### config.mk
export PLATFORM = ihp-sg13g2
export DESIGN_NAME = three_output_demux
export DESIGN_NICKNAME = d
export VERILOG_FILES = /design/src/rtl/three_output_demux.sv
export SDC_FILE = /design/constraint.sdc
export NUM_CORES = 1
export LEC_CHECK = 0
export ABC_CLOCK_PERIOD_IN_PS = 1850
export BUFFER_PORTS_ARGS = -buffer_cell sg13g2_buf_2
export CORE_MARGIN = 35
export CORE_UTILIZATION = 57
export CTS_BUF_LIST = sg13g2_buf_4 sg13g2_buf_8
export CTS_CLUSTER_SIZE = 7
export DETAILED_ROUTE_END_ITERATION = 6
export PLACE_DENSITY_LB_ADDON = 0.15
export SLEW_MARGIN = 20
export SYNTH_ARGS = -nofsm -noshare
export SYNTH_HDL_FRONTEND = slang
export SYNTH_SLANG_ARGS = --single-unit
### constraint.sdc
create_clock -name clk -period 1.85 [get_ports clk]
set_input_delay 0.185 -clock clk [delete_from_list [all_inputs] [get_ports clk]]
set_output_delay 0.185 -clock clk [all_outputs]
set_load 0.005 [all_outputs]
### src/rtl/three_output_demux.sv
// Routes one input word per cycle to one of three single-entry output channels.
// A select of 11 drops the word and records it in a sticky flag and a saturating counter.
//
// state | meaning
// EMPTY | channel holds no word; out_valid[i] low
// FULL  | channel holds a word awaiting its consumer; out_valid[i] high
module three_output_demux #(
    parameter int DATA_WIDTH = 32
) (
    input  logic                  clk,
    input  logic                  rst,
    input  logic [1:0]            select,
    input  logic                  in_valid,
    input  logic [DATA_WIDTH-1:0] in_data,
    output logic                  in_ready,
    output logic [2:0]            out_valid,
    input  logic [2:0]            out_ready,
    output logic [DATA_WIDTH-1:0] out00,
    output logic [DATA_WIDTH-1:0] out01,
    output logic [DATA_WIDTH-1:0] out10,
    output logic                  illegal_sel,
    output logic [7:0]            drop_count
);

    typedef enum logic {EMPTY = 1'b0, FULL = 1'b1} chan_state_t;

    chan_state_t           state_q [3];
    chan_state_t           state_d [3];
    logic [DATA_WIDTH-1:0] data_q  [3];
    logic [2:0]            full;
    logic [2:0]            load;
    logic                  accept;
    logic                  sel_legal;

    assign sel_legal = (select != 2'b11);
    assign accept    = in_valid && in_ready;
    assign out_valid = full;
    assign out00     = data_q[0];
    assign out01     = data_q[1];
    assign out10     = data_q[2];

    // A FULL channel can still take a word if its consumer drains it on the same edge.
    always_comb begin
        in_ready = 1'b0;
        if (!rst) begin
            case (select)
                2'b00:   in_ready = !full[0] || out_ready[0];
                2'b01:   in_ready = !full[1] || out_ready[1];
                2'b10:   in_ready = !full[2] || out_ready[2];
                default: in_ready = 1'b1;
            endcase
        end
    end

    always_comb begin
        for (int i = 0; i < 3; i++) begin
            full[i]    = (state_q[i] == FULL);
            load[i]    = accept && sel_legal && (select == 2'(i));
            state_d[i] = state_q[i];
            if (load[i]) begin
                state_d[i] = FULL;
            end else if (full[i] && out_ready[i]) begin
                state_d[i] = EMPTY;
            end
        end
    end

    always_ff @(posedge clk) begin
        if (rst) begin
            for (int i = 0; i < 3; i++) begin
                state_q[i] <= EMPTY;
                data_q[i]  <= '0;
            end
            illegal_sel <= 1'b0;
            drop_count  <= 8'd0;
        end else begin
            for (int i = 0; i < 3; i++) begin
                state_q[i] <= state_d[i];
                if (load[i]) begin
                    data_q[i] <= in_data;
                end
            end
            if (accept && !sel_legal) begin
                illegal_sel <= 1'b1;
                if (drop_count != 8'hFF) begin
                    drop_count <= drop_count + 8'd1;
                end
            end
        end
    end

endmodule

[Word-level counts from Yosys, hierarchy flattened]
Memories as Yosys holds them, arrays and structs flattened.
Cells that the tools add are included.
Word-level totals
  register bits: 9
  memory bits (writable): 99
  input port bits: 40
  output and inout bits: 109
  logic and storage cells: 59
  memories: 2
Memory list
  data_q: words 3, bits a word 32, rd ports 3, clocked after Yosys merged registers in 0, wr ports 3, line 29  | logic [DATA_WIDTH-1:0] data_q [3];
  state_q: words 3, bits a word 1, rd ports 3, clocked after Yosys merged registers in 0, wr ports 3, line 27  | chan_state_t state_q [3];
Operators by class
  $add $sub $neg: 1
  eq/ne operators: 4
  mux-type cells: 26
  bitwise gates (word level): 6
  reduce and logical (&&, ||, !) cells: 18
Operators by type and width (number)
  $mux W32: 3
  $mux W1: 22
  $logic_and A1 B1 Y1: 9
  $add A8 B1 Y8 const B: 1
  $ne A8 B8 Y1 const B: 1
  $or A1 B1 Y1: 6
  $logic_not A1 Y1: 4
  $logic_or A1 B1 Y1: 3
  $pmux W1 S3: 1
  $eq A2 B1 Y1 const B: 1
  $eq A2 B2 Y1 const B: 1
  $logic_not A2 Y1: 1
  $ne A2 B2 Y1 const B: 1
  $reduce_and A2 Y1: 1

[Longest topological paths before layout]
Gate-level depths: netlist of run 1.
  depth after elaboration: 11
  depth in mapped cells: 7
  mapped depth without buffers: 4

[Worst setup path before layout of run 1]
No wires, ideal clock.
  path kind: input to register
  from: input rst
  to: memory data_q[0][0]
  library setup time: 130 ps
  data arrival time: 850 ps
  required time: 1720 ps
  slack: 870 ps
  stages: 5
  path through: nand2b_2 nor4_2 buf_8 nand2_1 o21ai_1
RTL lines
  start: declaration: line 11  | input logic rst,
  end: declaration: line 29

==> run summary, run 1 <==
The run finished, with violations left. The checks that failed: fanout limit. TritonCTS built the clock tree. The static leakage power came out at 258 nW.

STA classifies the critical path startpoint as a flip-flop. The endpoint identified for the worst register-to-register timing path is data_q[0][92]. The final number of max-transition violations came out at 0. The largest net degree at the start of global routing is 17.

The post-synthesis compound-gate area fraction is 0.123. In this run the vertical extent of the chip is 191 um. The path with the worst hold slack has its endpoint at data_q[0][36]. Between clock sinks in the finished design, the worst skew comes to 4.76 ps. The path depth of the worst reg2reg path is 6. Of the cells placed in the final design, the portion with a size suffix greater than 1 is 0.227. The mux cell area share after synthesis is 0.00219. The number of hold violations in the final report is 0.

The global placement routability congestion is 0.548. The number of clock buffers added by TritonCTS is 17. The number of antenna cells inserted is 0. The Metal4 track utilization from global routing came out at 0. The post-detailed-placement half-perimeter wirelength is 16900 um.

The share of the core filled with cells in the final layout is 0.775. The warning count from the yosys run is 2. Each instance of the synthesized netlist takes up on average 17.0 um^2. In this run the cell area of the synthesized design comes to 8280 um^2. For the pin with the worst max-slew slack, the measured transition is 265 ps.

In the global route stage, Metal2 resource usage came out at 0.180. The layout overhead on the synthesized area is 32.2%. Counting along the longest clock path gives a buffer depth of 2. After floorplanning, the core was sized to cover 14100 um^2. Setup repair after global routing left no endpoint under its margin. The source of the worst hold timing path is in_data[4].

The number of placement rows is 31. The worst hold margin came out at 25.5 ps. The post-route setup TNS came out at 0 ps.

The combined area of the multi-input logic cells came out at 2210 um^2. The overall power consumption is 4.74 mW. The worst hold path was traced through 3 stages. The count of pins on the block boundary came out at 149. The DRC violation count after routing is 0. The die footprint came out at 36300 um^2. Measured along the x axis, the die boundary spans 191 um. Of the total synthesized cell area, the portion taken by XOR and XNOR cells is 0. The number of well-tap cells placed came out at 0.

CTS built an H-tree with a depth of 4. The clock period minus worst slack came out at 1270 ps. The final global-route overflow total came out at 0. The share of synthesized area occupied by flip-flops and latches came out at 0.639. The number of port buffers came out at 148. The pre-CTS setup slack came out at 532 ps. The first-pass GRT wire length is 29200 um. The sum of routed wire length over all layers came out at 20400 um.

The number of antenna violations at the first check in global routing was 0. STA classifies the critical path endpoint as a primary output. The worst-case IR drop observed on VDD is 8140 uV. The number of global-route vias before repair came out at 3929. The net total in the final layout came out at 817. The fraction of the mapped netlist area in simple logic gates came out at 0.141.

The layer with the highest usage after global routing is Metal2. The data required time of the critical path is 1660 ps. The layout filler cell count is 640. The residual antenna-violating net count after detailed routing is 0. The combinational family with the most area after synthesis is simple AND/OR/NAND/NOR gates. The number of distinct library cell variants in the gate-level netlist after synthesis is 25.

The pre-antenna-repair detailed-routing pass consisted of 4 iterations. The largest fanout of any net on the critical path came out at 4. The violation count after the first detailed-route iteration came out at 209. The worst-case headroom to the max-slew limit is 0.894. The non-filler instance count after layout came out at 779.

In the synthesized netlist, the number of instances is 487. The number of synthesized register bits is 108. The power per standard cell area came out at 433 nW/um^2. Dividing the detail-routed via count by the number of cells gives 4.95. For this configuration, the core starts out at a cell density of 0.587. The final critical-path share of the clock period is 0.685.

The overall via count from detail_route is 3853. For this run, the total global-route usage over all layers was measured as 0.0726. Across all setup checks in the final design, the least slack found is 583 ps. The final standard cell area without fillers came out at 10900 um^2.

The tree is rooted in a buf_4. The total placed instance area came out at 10400 um^2. The final-report setup violation count came out at 0. The clock latency on the worst-skew pair is 330 ps.

The worst hold path belongs to the class input pin to flip-flop. The classification of the worst setup path is flip-flop to primary output. The max-capacitance violation count is 0.

The sequential cell area is 5290 um^2. In this run, post-CTS repair resized a total of 0 instances. The global routing Metal3 resource utilization came out at 0.117. Across all register-to-register paths, the minimum setup slack is 600 ps. The total clock sinks came out at 108. The post-CTS clock slew at the launch and capture registers of the worst setup and hold paths is 40 ps. The arrival time of data at the critical path endpoint is 1080 ps. The startpoint identified for the worst register-to-register timing path is state_q[0][2]. The number of max-fanout violations in the final report came out at 1. The final routed wire length divided by cell count is 26.1 um. The number of placed instances with taps included came out at 752. The maximum clock frequency is 790 MHz.
[timing repair]
item,CTS,global route
hold buffers,0,6
setup buffers,0,0
hold endpoints to repair,0,6
[where the power goes]
part | internal, mW | total (mW) | switching [mW]
clock network | 0.659 | 1.21 | 0.546
logic | 0.105 | 0.264 | 0.159
registers | 3.25 | 3.27 | 0.0236
[registers in the layout, summed over array words and instances, names as in the netlist]
| signal | count |
|---|---|
| data_q | 96 |
| drop_count | 8 |
| illegal_sel | 1 |
| state_q | 3 |
[kinds of logic after synthesis]
logic type,after synthesis
and+or+nand+nor,145
buffers and inverters,122
AOI/OAI and AO/OA,110
DFF,108
muxes,1
other,1
[critical path: stages (launching register included)]
cell and delay (ps):
dfrbpq_1 180, nor2b_1 200, mux2_1 150, a221oi_1 90, buf_2 120
[per-layer routing]
| layer | vias up | wire length (um) |
|---|---|---|
| Metal1 | 2066 | - |
| Metal5 | - | 0 |
| Metal2 | 1722 | 10800 |
| Metal3 | 65 | 9160 |
| Metal4 | 0 | 362 |
[placed cells by master, fill, tap and decap left out, types with 2 or more instances in the layout]
cell / instances
buf_2: 153
dfrbpq_1: 108
tiehi: 108
inv_1: 103
nand2_1: 98
o21ai_1: 98
buf_1: 26
buf_8: 17
nor2_1: 14
nor2b_1: 7
a21oi_1: 7
nor3_1: 6
dlygate4sd3_1: 6
nand2b_1: 5
a21o_1: 3
nor3_2: 3
and3_1: 3
a221oi_1: 2
nand4_1: 2
nand3_1: 2
buf_4: 2
[area by class of cell]
type                            count  area share
Tie cell                          108      0.0716
Clock buffer                       17      0.0358
Timing Repair Buffer              187       0.156
Sequential cell                   108       0.483
Multi-Input combinational cell    256       0.202
Inverter                           99      0.0492
Clock inverter                      4     0.00199
[worst max path at each step]
stage,startpoint,endpoint,slack [ps],cells past startpoint
after floorplan,rst,data_q[0][0],870,5
after global placement,select[0],data_q[0][93],580,7
after detailed placement,rst,data_q[0][92],530,7
after CTS,state_q[0][0],in_ready,570,4
after global routing,state_q[0][2],data_q[0][89],470,6
final,state_q[0][0],in_ready,580,4
[cells in the mapped netlist (all sizes together)]
cell type  count  area, um^2
and3           3        38.1
nand2b         6        59.9
nand3          2        18.1
nor2b          7        63.5
nand2         98         711
nor4           1        21.8
nor3           9         103
or2            1        9.07
dfrbpq       108        5290
tiehi          1        7.26
a221oi         2        29.0
nand3b         1        12.7
o21ai         98         889
nand4          2        21.8
buf           23         238
and2           1        9.07
nor2          14         102
mux2           1        18.1
a21o           3        38.1
a21oi          7        63.5
inv           99         539
Note: power is estimated with default switching activity, not from simulation.
==> inputs of run 2 (changes only) <==
Settings changed: ABC_CLOCK_PERIOD_IN_PS 1850 to 1000, CORE_UTILIZATION 57 to 48.
Clock period 1.85 ns to 1 ns, I/O delays scaled along.
==> run 2 against run 1 <==
Net effect: the flow finishes with violations (fanout limit, setup timing); worst hold slack improved by 16 ps; die area increased by 12%; routed wire length increased by 3.8%; final area increased by 12%; core utilization decreased by 4.9 points; setup slack got worse by 740 ps; global-route usage decreased by 0.44 points; register-to-register slack got worse by 650 ps.
==> run summary, run 2 (same netlist as run 1, synthesis figures left out) <==
The total placed instance area is 10800 um^2 (was 10400 um^2). The first-pass GRT wire length is 30200 um (was 29200 um). The DRC violation count after routing is 0 (unchanged).

The core area came out at 16800 um^2 (was 14100 um^2). The share of the core filled with cells in the final layout came out at 0.726 (was 0.775). The residual antenna-violating net count after detailed routing is 0 (unchanged).

The via density per instance is 4.79 (was 4.95). The total clock buffers created by CTS is 17 (unchanged). The final critical-path share of the clock period is 1.15. The initial core utilization came to 0.492 (was 0.587).

The final routed wire length divided by cell count is 25.3 um (was 26.1 um). The die footprint came out at 40500 um^2 (was 36300 um^2). The slew at the pin closest to its max-slew limit is 205 ps (was 265 ps).

The H-tree depth came out at 4 (unchanged). Failing checks: fanout limit, setup timing (was fanout limit). The final global-route overflow total is 0 (unchanged).

The layout filler cell count is 786 (was 640). The path category of the worst min-delay check is input pin to flip-flop (unchanged). The clock period minus worst slack came out at 1150 ps. The count of pins on the block boundary is 149 (unchanged).

The number of placed instances with taps included came out at 764 (was 752). The Metal3 layer wire length in the routed design is 9290 um (was 9160 um). The overall power consumption is 8.99 mW (was 4.74 mW). The largest net degree at the start of global routing is 17 (unchanged). The static leakage power is 376 nW (was 258 nW). The worst-case headroom to the max-slew limit came out at 0.918 (was 0.894). The classification of the worst setup path is flip-flop to primary output (unchanged). The non-filler instance count after layout is 834 (was 779). Commonest cells after routing, fill and taps aside: buf_2 (156), tiehi (108), dfrbpq_1 (107), inv_1 (103), o21ai_1 (98) (was buf_2 (153), dfrbpq_1 (108), tiehi (108), inv_1 (103)). The worst setup slack for register-to-register paths is -50 ps (was 600 ps). The number of well-tap cells placed was 0 (unchanged). The number of global-route vias before repair is 4204 (was 3929).

The number of hold violations in the final report came out at 0 (unchanged). The sum of routed wire length over all layers came out at 21100 um (was 20400 um). The instance count along the most critical hold path came out at 5 (was 3). The largest fanout of any net on the critical path came to 2 (was 4). The nature of the critical path startpoint was a flip-flop (unchanged). The number of detailed-routing iterations run before antenna repair came out at 4 (unchanged). The path depth of the worst reg2reg path is 8 (was 6).

The maximum clock frequency came out at 867 MHz. The Metal4 layer wire length in the routed design came out at 232 um (was 362 um). The arrival time of data at the critical path endpoint is 1050 ps (was 1080 ps). The aggregate global-route resource usage is 0.0682 (was 0.0726). Result of the run: complete, but fails checks (unchanged). The TritonCTS clock tree is built (unchanged). The category of the worst setup path capture point is a primary output (unchanged).

The share of post-route cells with drive strength above 1 is 0.265 (was 0.227). The data required time of the critical path came out at 900 ps (was 1660 ps). The max-capacitance violation count is 0 (unchanged). The number of antenna cells inserted came out at 0 (unchanged).

The total clock sinks came out at 108 (unchanged). The post-detailed-placement half-perimeter wirelength is 16700 um (was 16900 um). The number of placement rows was 34 (was 31). The final-report setup violation count is 29 (was 0). Largest registers: data_q: 96 flops, drop_count: 8 flops, state_q: 3 flops (unchanged). The layout overhead on the synthesized area was 47.6% (was 32.2%). The post-CTS clock slew at the launch and capture registers of the worst setup and hold paths came to 40 ps (about the same). The net total in the final layout is 872 (was 817).

The final number of max-transition violations is 0 (unchanged). The floorplan die width came out at 201 um (was 191 um). The violation count after the first detailed-route iteration was 209 (unchanged).

The setup slack after layout is -153 ps (was 583 ps). The final standard cell area without fillers is 12200 um^2 (was 10900 um^2). RSZ-0062 raised after global routing: yes (was no). The wire length on Metal2 is 11600 um (was 10800 um). The setup clock skew after layout came out at 4.80 ps (was 4.76 ps). The power per standard cell area came out at 735 nW/um^2 (was 433 nW/um^2). The source of the worst hold timing path is out_ready[0] (was in_data[4]). The clock latency on the worst-skew pair came out at 340 ps (was 330 ps). The largest register by flop count is data_q (unchanged).

The highest ir drop seen on vdd is 16100 uV (was 8140 uV). The clock tree root driver cell is buf_4 (unchanged). The number of port buffers is 148 (unchanged).

The global placement routability congestion is 0.553 (was 0.548). The critical register-to-register path startpoint is state_q[0][0] (was state_q[0][2]). The largest buffer count on any clock path came out at 2 (unchanged). The overall via count from detail_route is 3992 (was 3853).

The flip-flop count of the largest register, all copies and words added is 96 (unchanged). The endpoint of the worst hold path was state_q[0][0] (was data_q[0][36]). The endpoint of the worst-slack reg-to-reg timing path was data_q[0][21] (was data_q[0][92]).

The most common library cell in the layout ignoring fill and taps is buf_2 (unchanged). The post-route setup TNS is -635 ps (was 0 ps). The height of the die came out at 201 um (was 191 um).

The number of max-fanout violations in the final report came out at 1 (unchanged). The number of antenna violations at the first check in global routing is 0 (unchanged).
==> run 2: layout make-up <==
cell class	count	area (um^2)	share of cell area
clock buffers	17	392	0.0321
clock inverters	4	21.8	0.00178
inverters	99	539	0.0441
multi-input cells	256	2250	0.184
flip-flops and latches	108	5290	0.433
tie cells	108	784	0.0641
repair buffers	242	2950	0.241
==> run 2: how the worst max path moves through the flow <==
stage                   from             to  slack [ps]  cells after the start
6_report       state_q[0][0]       in_ready        -150                      5
5_1_grt        state_q[0][0]       in_ready        -220                      5
4_1_cts        state_q[0][0]       in_ready        -160                      5
3_5_place_dp       select[1]  data_q[0][63]         -30                      7
3_3_place_gp   state_q[0][0]  data_q[0][26]          10                      6
2_1_floorplan  state_q[0][0]   data_q[0][0]          70                      6
==> run 2: worst max-delay path, stage by stage (launching register included) <==
cell and delay (ps):
dfrbpq_2 190, nor2b_2 80, buf_1 70, mux2_1 110, a221oi_1 140, buf_2 120
==> run 2: report_power, final <==
| group | switching (mW) | internal [mW] |
|---|---|---|
| registers | 0.0411 | 6.01 |
| logic | 0.329 | 0.371 |
| clock network | 1.02 | 1.22 |
| total | 1.39 | 7.60 |
==> run 2: metrics by stage <==
stage	worst slack, ps	hold WS [ps]
4_1_cts	-164	13.4
6_report	-153	42.0
2_1_floorplan	67.1	196
3_5_place_dp	-29.0	277
5_1_grt	-220	14.3
3_3_place_gp	9.56	276
==> run 2: layer usage <==
metal   share of wire  up-vias  global-route usage
Metal1              -     2187                   -
Metal2           0.55     1758               0.168
Metal3           0.44       45               0.110
Metal4          0.011        2                   0
Metal5        0.00043        -                   0
==> run 2: repair_timing <==
item                                    CTS  global route
pin swaps                                 6            13
hold buffers                             34             0
endpoints found under the setup margin   38            71
setup buffers                             9             8
resized for setup                         8            32
cloned                                    0             0
hold endpoints to repair                 98             0
==> inputs of run 3 (changes only) <==
Settings changed: ABC_AREA set to 1, CELL_PAD_IN_SITES_DETAIL_PLACEMENT set to 1, CELL_PAD_IN_SITES_GLOBAL_PLACEMENT set to 1, CORE_UTILIZATION 48 to 38.
==> run 3 against run 2 <==
Net effect: the run still ends with fanout limit, setup timing unresolved; via count is 9.6% higher; final area up 13%; sequential power grew 1%; sequential share of layout area down 4.9 points; highest routed layer is now Metal4; largest cell class unchanged; synthesized area up 9.1%.
==> run summary, run 3 <==
Counting stages on the worst path, the most repeated cell is nand2_2. The arrival time of data at the critical path endpoint is 1410 ps (was 1050 ps). The category of the worst setup path capture point was a flip-flop (was primary output). The final standard cell area without fillers is 13800 um^2 (was 12200 um^2).

The number of antenna cells inserted is 0 (unchanged). The global placement routability congestion came to 0.543 (was 0.553). The count of pins on the block boundary came out at 149 (unchanged).

The initial core utilization came out at 0.388 (was 0.492). The die footprint came to 50300 um^2 (was 40500 um^2). The final number of max-transition violations came out at 0 (unchanged). The residual antenna-violating net count after detailed routing is 0 (unchanged).

The maximum clock frequency is 765 MHz (was 867 MHz). The leading register cell type out of synthesis is dfrbpq_1 (unchanged). The overall power consumption came out at 9.46 mW (was 8.99 mW). The synthesized instance count came out at 542 (was 487). The share of the synthesized area in the top cell type came out at 0.585 (was 0.639).

The combined area of the multi-input logic cells came out at 3290 um^2 (was 2250 um^2). The number of port buffers is 148 (unchanged). The flip-flop count of the largest register, all copies and words added is 96 (unchanged). The sequential cell area came to 5300 um^2 (was 5290 um^2). The clock period minus worst slack is 1310 ps (was 1150 ps). The number of placed instances with taps included came out at 844 (was 764).

The violation count after the first detailed-route iteration was 157 (was 209). The most common library cell in the layout ignoring fill and taps is buf_2 (unchanged). The worst-case headroom to the max-slew limit is 0.923 (was 0.918).

The peak per-stage delay on the critical path is 190 ps (about the same). The number of antenna violations at the first check in global routing came out at 0 (unchanged). The path category of the worst min-delay check is input pin to flip-flop (unchanged). RSZ-0062 raised after global routing: yes (unchanged).

The clock tree root driver cell is buf_8 (was buf_4). The TritonCTS clock tree is built (unchanged). The final routed wire length divided by cell count is 28.1 um (was 25.3 um). The setup clock skew after layout came out at 3.04 ps (was 4.80 ps). The layout overhead on the synthesized area came out at 52.7% (was 47.6%).

The number of placement rows came out at 40 (was 34). Result of the run: complete, but fails checks (unchanged). Commonest cells after routing, fill and taps aside: buf_2 (158), nand2_2 (116), tiehi (108), dfrbpq_1 (104), inv_1 (80) (was buf_2 (156), tiehi (108), dfrbpq_1 (107), inv_1 (103), o21ai_1 (98)). The family with the most delay on the worst path is simple AND/OR/NAND/NOR gates (was flip-flops). The final-report setup violation count is 109 (was 29). The core area is 23300 um^2 (was 16800 um^2). The non-filler instance count after layout came to 895 (was 834).

The largest register by flop count was data_q (unchanged). The largest net degree at the start of global routing was 17 (unchanged). The warning count from the yosys run is 2 (unchanged). The share of post-route cells with drive strength above 1 is 0.447 (was 0.265). The number of synthesized register bits came to 108 (unchanged).

The DRC violation count after routing is 0 (unchanged). The setup slack after layout is -308 ps (was -153 ps). The data required time of the critical path is 1100 ps (was 900 ps). The slew at the pin closest to its max-slew limit is 194 ps (was 205 ps). The post-CTS clock slew at the launch and capture registers of the worst setup and hold paths is 30 ps (was 40 ps).

The critical path's slowest cell is dfrbpq_2 (unchanged). The number of buffers and inverters on the critical path came to 3 (was 2). The total clock buffers created by CTS is 17 (unchanged). The number of detailed-routing iterations run before antenna repair is 4 (unchanged). The layout filler cell count came to 1559 (was 786). The largest fanout of any net on the critical path is 7 (was 2).

Top cells by area, synth: dfrbpq_1 (59%), nand2_1 (11%), o21ai_1 (6.4%) (was dfrbpq_1 (64%), o21ai_1 (11%), nand2_1 (8.6%)). The post-detailed-placement half-perimeter wirelength is 19600 um (was 16700 um). The total placed instance area came to 11800 um^2 (was 10800 um^2). The first-pass GRT wire length is 36000 um (was 30200 um). The floorplan die width is 224 um (was 201 um). The number of hold violations in the final report came out at 0 (unchanged). The highest ir drop seen on vdd came out at 10200 uV (was 16100 uV). The height of the die came to 224 um (was 201 um). The nature of the critical path startpoint is a flip-flop (unchanged). The library cell with the highest instance count after synthesis is nand2_1 (was dfrbpq_1). The largest buffer count on any clock path came out at 2 (unchanged). The pre-CTS setup slack came out at -371 ps (was -29.0 ps).

The classification of the worst setup path is flip-flop to flip-flop (was flip-flop to primary output). The H-tree depth came out at 4 (unchanged). The clock latency on the worst-skew pair came out at 240 ps (was 340 ps). Failing checks: fanout limit, setup timing (unchanged). The overall via count from detail_route is 4375 (was 3992). The sum of routed wire length over all layers is 25200 um (was 21100 um). The max-capacitance violation count is 0 (unchanged). Largest registers: data_q: 96 flops, drop_count: 8 flops, state_q: 3 flops (unchanged).

The number of distinct library cell variants in the gate-level netlist after synthesis came out at 22 (was 25). The power per standard cell area came out at 685 nW/um^2 (was 735 nW/um^2). The number of max-fanout violations in the final report was 1 (unchanged). The share of synthesized area occupied by flip-flops and latches was 0.585 (was 0.639). The Metal4 layer wire length in the routed design is 310 um (was 232 um). The net total in the final layout is 933 (was 872).

The worst setup slack for register-to-register paths is -310 ps (was -50 ps). The wire length on Metal2 is 14500 um (was 11600 um). The biggest area consumer among synthesized cells was dfrbpq_1 (unchanged). The total clock sinks is 108 (unchanged). The mean post-synth cell area came to 16.7 um^2 (was 17.0 um^2). The final global-route overflow total is 0 (unchanged). The post-route setup TNS is -26450 ps (was -635 ps).

The aggregate global-route resource usage is 0.0642 (was 0.0682). The number of global-route vias before repair is 4828 (was 4204). The synthesized area came out at 9040 um^2 (was 8280 um^2). The via density per instance is 4.89 (was 4.79). The final critical-path share of the clock period was 1.31 (was 1.15). The static leakage power is 609 nW (was 376 nW). Critical-path cell list: nand2_2 > nand2_2 > nand2_2 > nor2_2 > nor3_2 > buf_2 > nand2_2 > nand2_2 > buf_16 > buf_16 > nand2_1 > o21ai_1 (was nor2b_2 > buf_1 > mux2_1 > a221oi_1 > buf_2). Commonest cells post-synth: nand2_1 (139), dfrbpq_1 (108), inv_1 (77) (was dfrbpq_1 (108), inv_1 (99), nand2_1 (98), o21ai_1 (98), nor2_1 (14)). The Metal3 layer wire length in the routed design came out at 10400 um (was 9290 um). The number of well-tap cells placed came to 0 (unchanged).
==> run 3: worst paths after layout <==
check           startpoint       endpoint  cells past startpoint
max          state_q[0][1]  data_q[0][34]                     12
min           out_ready[2]  state_q[0][2]                      3
max reg2reg  state_q[0][1]  data_q[0][34]                     12
min reg2reg  data_q[0][88]  data_q[0][88]                      2
==> run 3: area by class of cell <==
class | count | share of cell area
clock buffer | 17 | 0.0290
sequential | 108 | 0.384
tie | 108 | 0.0568
clock inverter | 4 | 0.00158
multi-input combinational | 326 | 0.239
timing repair buffer | 254 | 0.259
inverter | 78 | 0.0310
==> run 3: cell families after synthesis <==
family                 share of synthesized area
AND/OR/NAND/NOR                            0.243
XOR/XNOR                                 0.00161
flip-flops                                 0.585
buffers and inverters                     0.0990
other                                   0.000803
AO/OA/AOI/OAI                             0.0703
==> run 3: repair_timing <==
action                                  in CTS  in global routing
endpoints found under the hold margin        0                  2
setup buffers                               22                  9
hold buffers                                 0                  1
resized for setup                          103                 76
pin swaps                                   27                 23
endpoints found under the setup margin     107                109
==> run 3: report_power, final <==
part	internal, mW	switching, mW	total [mW]
combinational	0.563	0.472	1.03
sequential	6.07	0.0563	6.13
clock	1.25	1.04	2.29
total	7.89	1.57	9.46
==> run 3: stage by stage <==
| stage | utilization | hold slack [ps] |
|---|---|---|
| after CTS | 0.564 | 4.52 |
| after global placement | 0.505 | 256 |
| after floorplan | - | 240 |
| after detailed placement | 0.505 | 261 |
| after global routing | 0.593 | 75.2 |
| final | 0.593 | 92.9 |
==> run 3: tightest hold or removal path: stages <==
cell and delay [ps]:
buf_2 60, nand2b_1 80, a21oi_2 60
==> run 3: routing by layer <==
layer   vias to the layer above  share of wire  global-route usage
Metal1                     2365              -                   -
Metal2                     1957           0.58               0.162
Metal3                       53           0.41               0.101
Metal4                        0          0.012                   0
Metal5                        -              0                   0
